[src/rtl/ctx_save_restore.sv]
// rtl/ctx_save_restore.sv - register-file context save/restore engine
//
// Save (mode=0): reads registers 0..NREGS-1 through rf_raddr/rf_rdata and
// writes each to memory at base + 4*index.
// Restore (mode=1): reads memory at base + 4*index and writes each value
// back through rf_waddr/rf_wdata/rf_we.
//
// Ports:
//   CLK, RESET            clock (rising edge), asynchronous active-high reset
//   start, mode, base_addr  transfer request; mode/base sampled with start
//   busy, done            transfer in progress / one-cycle completion pulse
//   rf_raddr, rf_rdata    register-file read port (combinational read)
//   rf_waddr, rf_wdata, rf_we  register-file write port
//   mem_req, mem_we, mem_addr, mem_wdata  memory request, held until mem_ack
//   mem_rdata, mem_ack    memory response
module ctx_save_restore #(
    parameter int NREGS = 32,
    parameter int AW    = 32,
    parameter int DW    = 32
) (
    input  logic          CLK,
    input  logic          RESET,
    input  logic          start,
    input  logic          mode,
    input  logic [AW-1:0] base_addr,
    output logic          busy,
    output logic          done,
    output logic [4:0]    rf_raddr,
    input  logic [DW-1:0] rf_rdata,
    output logic [4:0]    rf_waddr,
    output logic [DW-1:0] rf_wdata,
    output logic          rf_we,
    output logic          mem_req,
    output logic          mem_we,
    output logic [AW-1:0] mem_addr,
    output logic [DW-1:0] mem_wdata,
    input  logic [DW-1:0] mem_rdata,
    input  logic          mem_ack
);

    typedef enum logic [2:0] {
        IDLE,
        S_RD,
        S_MEM,
        R_MEM,
        R_WR,
        DONE
    } state_t;

    localparam logic [4:0] LAST_IDX = 5'(NREGS - 1);

    state_t        state_q, state_d;
    logic [4:0]    idx_q, idx_d;
    logic [AW-1:0] base_q, base_d;
    logic [DW-1:0] mem_wdata_q, mem_wdata_d;
    logic [DW-1:0] rf_wdata_q, rf_wdata_d;
    logic [4:0]    rf_waddr_q, rf_waddr_d;

    logic          last_idx;
    logic [AW-1:0] frame_addr;

    assign last_idx   = (idx_q == LAST_IDX);
    // Wraps modulo 2^AW; base low bits are used as given.
    assign frame_addr = base_q + AW'({idx_q, 2'b00});

    always_ff @(posedge CLK or posedge RESET) begin
        if (RESET) begin
            state_q     <= IDLE;
            idx_q       <= '0;
            base_q      <= '0;
            mem_wdata_q <= '0;
            rf_wdata_q  <= '0;
            rf_waddr_q  <= '0;
        end else begin
            state_q     <= state_d;
            idx_q       <= idx_d;
            base_q      <= base_d;
            mem_wdata_q <= mem_wdata_d;
            rf_wdata_q  <= rf_wdata_d;
            rf_waddr_q  <= rf_waddr_d;
        end
    end

    always_comb begin
        state_d     = state_q;
        idx_d       = idx_q;
        base_d      = base_q;
        mem_wdata_d = mem_wdata_q;
        rf_wdata_d  = rf_wdata_q;
        rf_waddr_d  = rf_waddr_q;

        case (state_q)
            IDLE: begin
                if (start) begin
                    idx_d   = '0;
                    base_d  = base_addr;
                    // The transfer direction is carried by the state path.
                    state_d = mode ? R_MEM : S_RD;
                end
            end
            S_RD: begin
                mem_wdata_d = rf_rdata;
                state_d     = S_MEM;
            end
            S_MEM: begin
                if (mem_ack) begin
                    if (last_idx) begin
                        state_d = DONE;
                    end else begin
                        idx_d   = idx_q + 5'd1;
                        state_d = S_RD;
                    end
                end
            end
            R_MEM: begin
                if (mem_ack) begin
                    rf_wdata_d = mem_rdata;
                    rf_waddr_d = idx_q;
                    state_d    = R_WR;
                end
            end
            R_WR: begin
                if (last_idx) begin
                    state_d = DONE;
                end else begin
                    idx_d   = idx_q + 5'd1;
                    state_d = R_MEM;
                end
            end
            DONE: begin
                state_d = IDLE;
            end
            default: begin
                state_d = IDLE;
            end
        endcase
    end

    // Outputs decode straight from the state so an async reset clears them
    // in the same instant.
    always_comb begin
        busy     = 1'b0;
        done     = 1'b0;
        rf_raddr = '0;
        rf_we    = 1'b0;
        mem_req  = 1'b0;
        mem_we   = 1'b0;
        mem_addr = '0;
        case (state_q)
            S_RD: begin
                busy     = 1'b1;
                rf_raddr = idx_q;
            end
            S_MEM: begin
                busy     = 1'b1;
                mem_req  = 1'b1;
                mem_we   = 1'b1;
                mem_addr = frame_addr;
            end
            R_MEM: begin
                busy     = 1'b1;
                mem_req  = 1'b1;
                mem_addr = frame_addr;
            end
            R_WR: begin
                busy  = 1'b1;
                rf_we = 1'b1;
            end
            DONE: begin
                done = 1'b1;
            end
            default: begin
            end
        endcase
    end

    assign rf_waddr  = rf_waddr_q;
    assign rf_wdata  = rf_wdata_q;
    assign mem_wdata = mem_wdata_q;

endmodule

[config.mk]
export PLATFORM = ihp-sg13g2
export DESIGN_NAME = ctx_save_restore
export DESIGN_NICKNAME = d
export VERILOG_FILES = /design/src/rtl/ctx_save_restore.sv
export SDC_FILE = /design/constraint.sdc
export NUM_CORES = 1
export LEC_CHECK = 0
export BUFFER_PORTS_ARGS = -buffer_cell sg13g2_buf_2
export CAP_MARGIN = 20
export CORE_MARGIN = 30
export CORE_UTILIZATION = 35
export DETAILED_ROUTE_END_ITERATION = 16
export GPL_TIMING_DRIVEN = 0
export PLACE_DENSITY = 0.62
export SETUP_SLACK_MARGIN = 0.3
export SYNTH_ARGS = -nofsm -noshare
export SYNTH_HDL_FRONTEND = slang
export SYNTH_SLANG_ARGS = --single-unit
export TNS_END_PERCENT = 50
[constraint.sdc]
create_clock -name CLK -period 2.12 [get_ports CLK]
set_input_delay 0.212 -clock CLK [delete_from_list [all_inputs] [get_ports CLK]]
set_output_delay 0.212 -clock CLK [all_outputs]
set_load 0.01 [all_outputs]
==> summary.md, run 1 <==
| Metric | Value |
|---|---|
| Pin slew with the least headroom to its limit | `about 0.28 ns` |
| Share of cells above drive strength 1 | `0.382` |
| Slew Limit Fails | `0` |
| DRC viols | `0` |
| Setup Skew | `0.00708 ns` |
| Number of global-route vias before repair | `5,026` |
| Pre-antenna DRT Iters | `5` |
| FMAX | `0.519 GHz` |
| Setup TNS | `0 ns` |
| Fin area | `13,300 um2` |
| Max_slew headroom | `0.890` |
| Initial Util | `0.353` |
| Cell total after placement | `747` |
| Synthesized area | `about 10000 um2` |
| RSZ-0062 raised after global routing | `yes` |
| CTS Buf Count | `17` |
| Setup-failing EPs final | `0` |
| CP max stage delay | `0.24 ns` |
| Std-Cell Core Area | `27,700 um2` |
| Final period util | `0.909` |
| Buf+Inv Stages, Crit Path | `6` |
| H-tree levels | `4` |
| Yosys warns | `1` |
| Initial DRC count | `215` |
| Final net count | `885` |
| Initial antenna violation count | `0` |
| Placer congestion estimate | `0.617` |
| IO Port Bufs | `211` |
| Die Height | `227 um` |
| Overall Global Routing Usage | `0.0695` |
| I/O pin cnt | `between 200 and 250` |
| CTS tree | `done` |
| Crit path max fanout | `8` |
| Syn Inst Count | `488` |
| N_diodes | `0` |
| Fill cells | `1,607` |
| CP delay by family, top | `buffers and inverters` |
| CTS max path bufs | `2` |
| Failing checks | `max-fanout violations` |
| Post-synthesis sequential area ratio | `0.546` |
| Crit end category | `output pin` |
| Via density | `6.02` |
| Clk sinks | `109` |
| Critical Path AT | `between 1.5 and 2 ns` |
| Clock period minus worst slack | `1.93 ns` |
| CP max stage cell | `or4_1` |
| Synth Flop Type | `dfrbpq_1` |
| Synthesized flop and latch total | `109` |
| Detail Placement HPWL | `22,700 um` |
| Tap Count | `0` |
| Largest net degree at the start of global routing | `17` |
| Crit start category | `flip-flop` |
| Status | `finished with violations` |
| Die width | `227 um` |
| Required time of the critical path | `1.91 ns` |
| Maxcap violations | `0` |
| Placed Area | `12,000 um2` |
| Peak VDD IR | `5.62 mV` |
| Critical path class | `flip-flop to output pin` |
| Row cnt | `44` |
| Pleak | `0.998 uW` |
| Finished Layout Cells | `785` |
| Worst-path clk slew | `0.03 ns` |
| Post-DRT Antenna Nets | `0` |
| Worst-Skew Late Latency | `0.30 ns` |
| Vias | `4,727` |
| Die area | `51,600 um2` |
| Clock Tree Root | `buf_8` |
| Mapped Avg Cell Area | `20.0 um2` |
| Final-report hold violation count | `0` |
| Per-cell routed wire length | `35.1 um` |
| GRT overflow | `0` |
| Synth-to-layout area growth | `36.2%` |
| Pwr dens | `708 nW/um2` |
| Multi-input gate area | `3940 um2` |
| Total Routed Length | `27,600 um` |
| First-pass GRT wire length | `around 40,000 um` |
| Max-fanout violation count | `1` |
| Storage element area | `5350 um2` |
| Synth cell types | `34` |
| CP cell instances | `buf_1 -> a22oi_1 -> or4_1 -> buf_8 -> a21o_1 -> buf_8 -> buf_16 -> buf_16 -> or4_1 -> o21ai_1 -> buf_2` |
| Syn Nets | `about 590` |
| Hold Path Class | `input pin to flip-flop` |
[state kept, by name, indices dropped and copies added, names as in the netlist]
name and cells:
base_q 32, idx_q 5, mem_wdata 32, rf_waddr 5, rf_wdata 32, state_q 3
[Yosys cell counts (all sizes together) (3+ instances only)]
cell | number | area [um2]
o21ai | 37 | 336
a21oi | 18 | 169
or3 | 3 | 38.1
a21o | 10 | 127
or4 | 10 | 145
dfrbpq | 109 | 5340
nand2b | 5 | 45.4
inv | 22 | 120
buf | 36 | 430
xnor2 | 10 | 145
and2 | 15 | 138
nor4 | 3 | 54.4
nand2 | 30 | 218
a221oi | 3 | 43.5
nor3 | 8 | 72.6
a22oi | 3 | 32.5
nand4 | 6 | 65.3
nand3 | 22 | 200
mux2 | 89 | 1610
and3 | 6 | 76.2
nor2 | 33 | 240
and4 | 3 | 43.5
[placed cells by master (no fill, tap or decap), types with 13 or more instances in the layout]
cell and count:
and2_1 14, buf_8 13, nor2_1 32, dfrbpq_1 103, buf_1 54, mux2_1 89, inv_1 22, buf_2 237
nand2_1 29, o21ai_1 37, nand3_1 22, buf_16 21
[tightest hold or removal path: cells and delay by family]
family | cells | cell delay [ns]
AO/OA/AOI/OAI | 1 | 0.04
buffers and inverters | 1 | 0.06
AND/OR/NAND/NOR | 1 | 0.03
[final cells by class]
type / instances / share of cell area
Clock buffer: 17 / 0.0563
Sequential cell: 109 / 0.402
Timing Repair Buffer: 277 / 0.197
Buffer: 36 / 0.0375
Inverter: 22 / 0.00941
Multi-Input combinational cell: 321 / 0.296
Clock inverter: 3 / 0.00123
[worst paths after layout]
path | startpoint | slack [ns] | cells past startpoint | to
min in group asynchronous | RESET | 0.44 | 4 | base_q[8]
hold reg to reg | rf_waddr[1] | 0.31 | 1 | rf_waddr[1]
setup / recovery | idx_q[1] | 0.19 | 11 | mem_addr[27]
hold / removal | base_addr[4] | 0.07 | 3 | base_q[4]
max in group asynchronous | RESET | 1.18 | 6 | mem_wdata[11]
setup reg to reg | state_q[2] | 0.44 | 9 | rf_wdata[9]
[per-layer routing]
metal | part of all wire | wire length, um | track usage | up-vias
Metal1 | - | - | - | 2383
Metal2 | 0.51 | 14000 | 0.162 | 2264
Metal3 | 0.48 | 13200 | 0.119 | 80
Metal4 | 0.015 | 414 | 0.000852 | 0
Metal5 | 0 | 0 | 0 | -
[through the flow]
stage | utilization | hold slack, ns | power, uW | setup slack (ns)
2_1_floorplan | - | 0.294 | 6180 | 0.736
3_3_place_gp | 0.422 | 0.308 | 7460 | 0.279
3_5_place_dp | 0.435 | 0.309 | 7610 | 0.153
4_1_cts | 0.475 | 0.0586 | 9450 | 0.191
5_1_grt | 0.480 | 0.0517 | 9900 | 0.113
6_report | 0.480 | 0.0734 | 9420 | 0.193
[cell families (layout without fill, tap and decap cells)]
group,Yosys count,after routing,share of synthesized area
AOI/OAI and AO/OA,71,71,0.0724
xor gates and xnor gates,12,12,0.0178
buffers and inverters,58,355,0.0562
DFF,109,109,0.546
muxes,89,89,0.165
and+or+nand+nor,149,149,0.142
[power by group]
part / total [uW] / switching [uW] / internal (uW)
Combinational: 3170 / 1550 / 1620
Sequential: 4520 / 384 / 4140
Clock: 1720 / 586 / 1130
[what timing repair did]
| action | 4_1_cts | 5_1_grt |
|---|---|---|
| pin swaps | 30 | 10 |
| hold buffers | 0 | 0 |
| gates resized for setup | 40 | 22 |
| endpoints found under the setup margin | 32 | 68 |
| setup buffers | 13 | 5 |
Power figures use the tool's default switching activity.
==> inputs of run 2 (changes only) <==
--- a/config.mk
+++ b/config.mk
@@ -11,7 +11,6 @@
 export CORE_UTILIZATION = 35
 export DETAILED_ROUTE_END_ITERATION = 16
 export GPL_TIMING_DRIVEN = 0
-export PLACE_DENSITY = 0.62
 export SETUP_SLACK_MARGIN = 0.3
 export SYNTH_ARGS = -nofsm -noshare
 export SYNTH_HDL_FRONTEND = slang
==> constraint.sdc (replaced) <==
create_clock -name CLK -period 1.9 [get_ports CLK]
set_input_delay 0.19 -clock CLK [delete_from_list [all_inputs] [get_ports CLK]]
set_output_delay 0.19 -clock CLK [all_outputs]
set_load 0.01 [all_outputs]
==> summary.md, run 2 (same netlist as run 1, synthesis figures left out) <==
| Metric | Value |
|---|---|
| Overall Global Routing Usage | `0.0708` |
| CP max stage delay | `0.22 ns` |
| Via density | `a little over 6` |
| Hold_buf cts | `0` |
| Metal3 WL post-DR | `between 10,000 and 15,000 um` |
| Hold Path Class | `input pin to flip-flop` |
| Crit path capture | `mem_addr[31]` |
| Pre-antenna DRT Iters | `4` |
| RSZ-0062 raised after global routing | `yes` |
| Total Routed Length | `approximately 28,000 um` |
| Initial DRC count | `268` |
| Share of cells above drive strength 1 | `0.397` |
| Std-Cell Core Area | `27,700 um2` |
| CTS tree | `done` |
| Pin slew with the least headroom to its limit | `approximately 0.26 ns` |
| Clock period minus worst slack | `1.92 ns` |
| Metal2 WL | `14,300 um` |
| First-pass GRT wire length | `39,900 um` |
| Critical Path AT | `1.73 ns` |
| Worst-Skew Late Latency | `0.30 ns` |
| Setup Skew | `between 0.003 and 0.004 ns` |
| CP cell instances | `buf_16 -> nand4_1 -> nor4_2 -> buf_8 -> buf_8 -> nand4_1 -> or3_1 -> a21oi_2 -> buf_8` |
| CP delay by family, top | `simple AND/OR/NAND/NOR gates` |
| Clk sinks | `about 110` |
| Die Height | `227 um` |
| Commonest non-fill, non-tap cell in the layout | `buf_2` |
| Crit start category | `flip-flop` |
| Maxcap violations | `0` |
| H-tree levels | `4` |
| Final Worst Setup Slack | `-0.0243 ns` |
| Worst r2r dst | `rf_wdata[3]` |
| Initial Util | `0.353` |
| Commonest non-fill, non-tap cells in the layout | `buf_2, dfrbpq_1, mux2_1, buf_1, o21ai_1` |
| Per-cell routed wire length | `35.0 um` |
| Largest net degree at the start of global routing | `17` |
| Final-report hold violation count | `0` |
| Die width | `227 um` |
| Synth-to-layout area growth | `40.0%` |
| IO Port Bufs | `211` |
| N_diodes | `0` |
| Detail Placement HPWL | `roughly 23,000 um` |
| Final period util | `1.01` |
| Initial antenna violation count | `0` |
| DRC viols | `0` |
| Final net count | `907` |
| Post-DRT Antenna Nets | `0` |
| Critical path depth in cells | `9` |
| WL Metal4 | `709 um` |
| Worst-path clk slew | `0.03 ns` |
| Slack of the worst reg-to-reg path | `0.40 ns` |
| Number of global-route vias before repair | `about 5,000` |
| CTS max path bufs | `2` |
| Vias | `~4,900` |
| Total power | `10,700 uW` |
| Final hold slack | `0.0479 ns` |
| Buf+Inv Stages, Crit Path | `4` |
| Status | `finished with violations` |
| Failing checks | `max-fanout violations, negative setup slack` |
| Placed Area | `12,000 um2` |
| GRT overflow | `0` |
| Pleak | `0.990 uW` |
| Clock Tree Root | `buf_8` |
| Setup-failing EPs final | `1` |
| Crit path max fanout | `5` |
| Pwr dens | `780 nW/um2` |
| Worst Setup SP | `base_q[11]` |
| Worst R2R Path Depth | `9` |
| Worst R2R Start | `state_q[2]` |
| Die area | `between 50,000 and 60,000 um2` |
| Tap Count | `0` |
| Peak VDD IR | `about 8.5 mV` |
| CTS Buf Count | `17` |
| Required time of the critical path | `around 1.7 ns` |
| Crit end category | `output pin` |
| Placer congestion estimate | `0.624` |
| Max-fanout violation count | `1` |
| Slew Limit Fails | `0` |
| I/O pin cnt | `212` |
| Critical path class | `flip-flop to output pin` |
| Row cnt | `44` |
| DR top layer | `Metal5` |
| Crit path top cell by count | `buf_8` |
| CP max stage cell | `nor4_2` |
| Max_slew headroom | `0.897` |
| FMAX | `roughly 0.52 GHz` |
| Fin area | `13,700 um2` |
run 2: per-stage QoR:
stage               cells  utilization  setup WS, ns  TNS [ns]
floorplan             488            -         0.538         0
global placement      699        0.422         0.109         0
detailed placement    745        0.434       -0.0406   -0.0988
CTS                   796        0.485        0.0274         0
global route          807        0.494        -0.113    -0.551
finish                807        0.494       -0.0243   -0.0243
run 2: tightest hold or removal path, stage by stage:
cell,delay [ns]
buf_2,0.06
nand2_1,0.03
o21ai_1,0.03
run 2: repair_timing:
item,4_1_cts,5_1_grt
setup buffers,31,11
setup endpoints to repair,78,92
pin swaps,36,14
resized for setup,61,32
endpoints found under the hold margin,0,0
run 2: routing by layer:
layer	vias to the layer above	global-route usage
Metal1	2431	-
Metal2	2323	0.168
Metal3	143	0.119
Metal4	4	0.00145
Metal5	-	0
run 2: where the power goes:
| group | total, uW | switching [uW] | internal [uW] |
|---|---|---|---|
| clock network | 1930 | 665 | 1270 |
| logic | 3690 | 1760 | 1920 |
| registers | 5060 | 439 | 4620 |
| total | 10700 | 2870 | 7810 |
run 2: worst min-delay path by stage:
| stage | start | to | slack, ns | depth (start not counted) |
|---|---|---|---|---|
| finish | base_addr[4] | base_q[4] | 0.05 | 3 |
| floorplan | base_addr[12] | base_q[12] | 0.29 | 2 |
| global placement | rf_waddr[4] | rf_waddr[4] | 0.31 | 1 |
| detailed placement | mem_wdata[6] | mem_wdata[6] | 0.31 | 1 |
| global route | base_addr[15] | base_q[15] | 0.03 | 3 |
| CTS | base_addr[17] | base_q[17] | 0.03 | 3 |
run 2: final cells by class:
cell class / instances / area, um2
clock buffer: 17 / 749
buffer: 36 / 513
timing repair buffer: 299 / 2960
sequential: 109 / 5350
inverter: 22 / 129
fill: 1552 / 14000
multi-input combinational: 321 / 3960
clock inverter: 3 / 16.3
==> inputs of run 3 (changes only) <==
--- a/config.mk
+++ b/config.mk
@@ -11,6 +11,7 @@
 export CORE_UTILIZATION = 35
 export DETAILED_ROUTE_END_ITERATION = 16
 export GPL_TIMING_DRIVEN = 0
+export MAX_ROUTING_LAYER = Metal4
 export SETUP_SLACK_MARGIN = 0.3
 export SYNTH_ARGS = -nofsm -noshare
 export SYNTH_HDL_FRONTEND = slang
==> summary.md, run 3 (same netlist as run 1, synthesis figures left out) <==
| Metric | Value |
|---|---|
| Status | `finished with violations` |
| Failing checks | `max-fanout violations, negative setup slack` |
| Std-Cell Core Area | `roughly 28,000 um2` |
| Hold Path Class | `input pin to flip-flop` |
| CTS max path bufs | `2` |
| Setup-failing EPs final | `1` |
| Maxcap violations | `0` |
| Detail Placement HPWL | `22,900 um` |
| Crit path max fanout | `5` |
| Synth-to-layout area growth | `39.9%` |
| Pleak | `0.990 uW` |
| Row cnt | `44` |
| N_diodes | `0` |
| Via density | `around 6` |
| Commonest non-fill, non-tap cells in the layout | `buf_2, dfrbpq_1, mux2_1, buf_1, o21ai_1` |
| Placer congestion estimate | `roughly 0.77` |
| HP Start | `base_addr[4]` |
| CP max stage delay | `0.23 ns` |
| I/O pin cnt | `212` |
| Placed Area | `12,000 um2` |
| Final period util | `1.02` |
| Pwr dens | `781 nW/um2` |
| Crit end category | `output pin` |
| CP max stage cell | `nor4_2` |
| Slew Limit Fails | `0` |
| Hold_buf cts | `0` |
| H-tree levels | `4` |
| Die area | `51,600 um2` |
| Critical path class | `flip-flop to output pin` |
| Die Height | `around 230 um` |
| Worst-path clk slew | `0.03 ns` |
| Peak VDD IR | `8.46 mV` |
| Required time of the critical path | `1.71 ns` |
| Post-DRT Antenna Nets | `0` |
| Initial Util | `0.353` |
| Crit start category | `flip-flop` |
| CP cell instances | `buf_16 -> nand4_1 -> nor4_2 -> buf_8 -> buf_8 -> nand4_1 -> or3_1 -> a21oi_2 -> buf_8` |
| Finished Layout Cells | `807` |
| Largest net degree at the start of global routing | `17` |
| Worst Setup SP | `base_q[11]` |
| Overall Global Routing Usage | `0.0979` |
| Tap Count | `0` |
| Initial DRC count | `251` |
| Final Worst Setup Slack | `-0.0368 ns` |
| Share of cells above drive strength 1 | `0.397` |
| Setup Skew | `0.00274 ns` |
| Final-report hold violation count | `0` |
| Pin slew with the least headroom to its limit | `0.271 ns` |
| Fin area | `13,700 um2` |
| Final net count | `907` |
| Worst-Skew Late Latency | `about 0.3 ns` |
| Max-fanout violation count | `1` |
| RSZ-0062 raised after global routing | `yes` |
| Total Routed Length | `between 20,000 and 30,000 um` |
| Per-cell routed wire length | `approximately 35 um` |
| Die width | `227 um` |
| Max_slew headroom | `0.892` |
| Critical Path AT | `approximately 1.8 ns` |
| Clock Tree Root | `buf_8` |
| Commonest non-fill, non-tap cell in the layout | `buf_2` |
| CTS Buf Count | `17` |
| Vias | `4,831` |
| Clock period minus worst slack | `a little under 2 ns` |
| Worst R2R Start | `state_q[2]` |
| CTS tree | `done` |
| Clk sinks | `109` |
| FMAX | `0.516 GHz` |
| Cell total after placement | `745` |
| DRC viols | `0` |
| First-pass GRT wire length | `40,000 um` |
| IO Port Bufs | `about 210` |
| GRT overflow | `0` |
| Crit path top cell by count | `buf_8` |
| Initial antenna violation count | `0` |
| Number of global-route vias before repair | `5,139` |
| Pre-antenna DRT Iters | `4` |
[run 3: layout make-up]
cell class | count | area, um2
plain buffers | 36 | 513
clock buffers | 17 | 749
clock inverters | 3 | 16.3
fillers | 1555 | 14000
inverters | 22 | 129
multi-input cells | 321 | 3960
flip-flops and latches | 109 | 5350
repair buffers | 299 | 2960
[run 3: worst max-delay path: cells and delay by family, from the launching register on]
family	cells	cell delay, ns
buf+inv	4	0.36
compound gates	1	0.09
simple gates	4	0.80
flops	1	0.20
[run 3: where the power goes]
part           switching [uW]  internal [uW]
Sequential                438           4620
Clock                     666           1270
Combinational            1760           1920
Total                    2870           7810
[run 3: what timing repair did]
action                                  4_1_cts  5_1_grt
setup buffers                                31       11
endpoints found under the setup margin       78       92
gates resized for setup                      61       31
endpoints found under the hold margin         0        0
pin swaps                                    36       14
[run 3: final timing paths]
path	cells past startpoint	endpoint	slack [ns]
min in group asynchronous	4	state_q[2]	0.43
max	9	mem_addr[31]	-0.04
max in group asynchronous	5	rf_wdata[20]	1.07
min	3	base_q[4]	0.05
min reg2reg	1	mem_wdata[28]	0.32
max reg2reg	9	rf_wdata[3]	0.41
[run 3: stage by stage]
step                      hold WS, ns  setup slack [ns]  utilization  setup TNS [ns]  power (uW)
after floorplan                 0.286             0.538            -               0        6900
after global placement          0.308             0.109        0.422               0        8320
after detailed placement        0.309           -0.0406        0.434         -0.0988        8500
after CTS                      0.0306            0.0274        0.485               0       10600
after global routing           0.0307            -0.111        0.494          -0.491       11200
final                          0.0483           -0.0368        0.494         -0.0368       10700
[run 3: per-layer routing]
layer	wire [um]	vias to the layer above	track usage
Metal5	0	-	-
Metal2	14300	2276	0.168
Metal4	628	0	0.00145
Metal3	13200	128	0.119
Metal1	-	2427	-
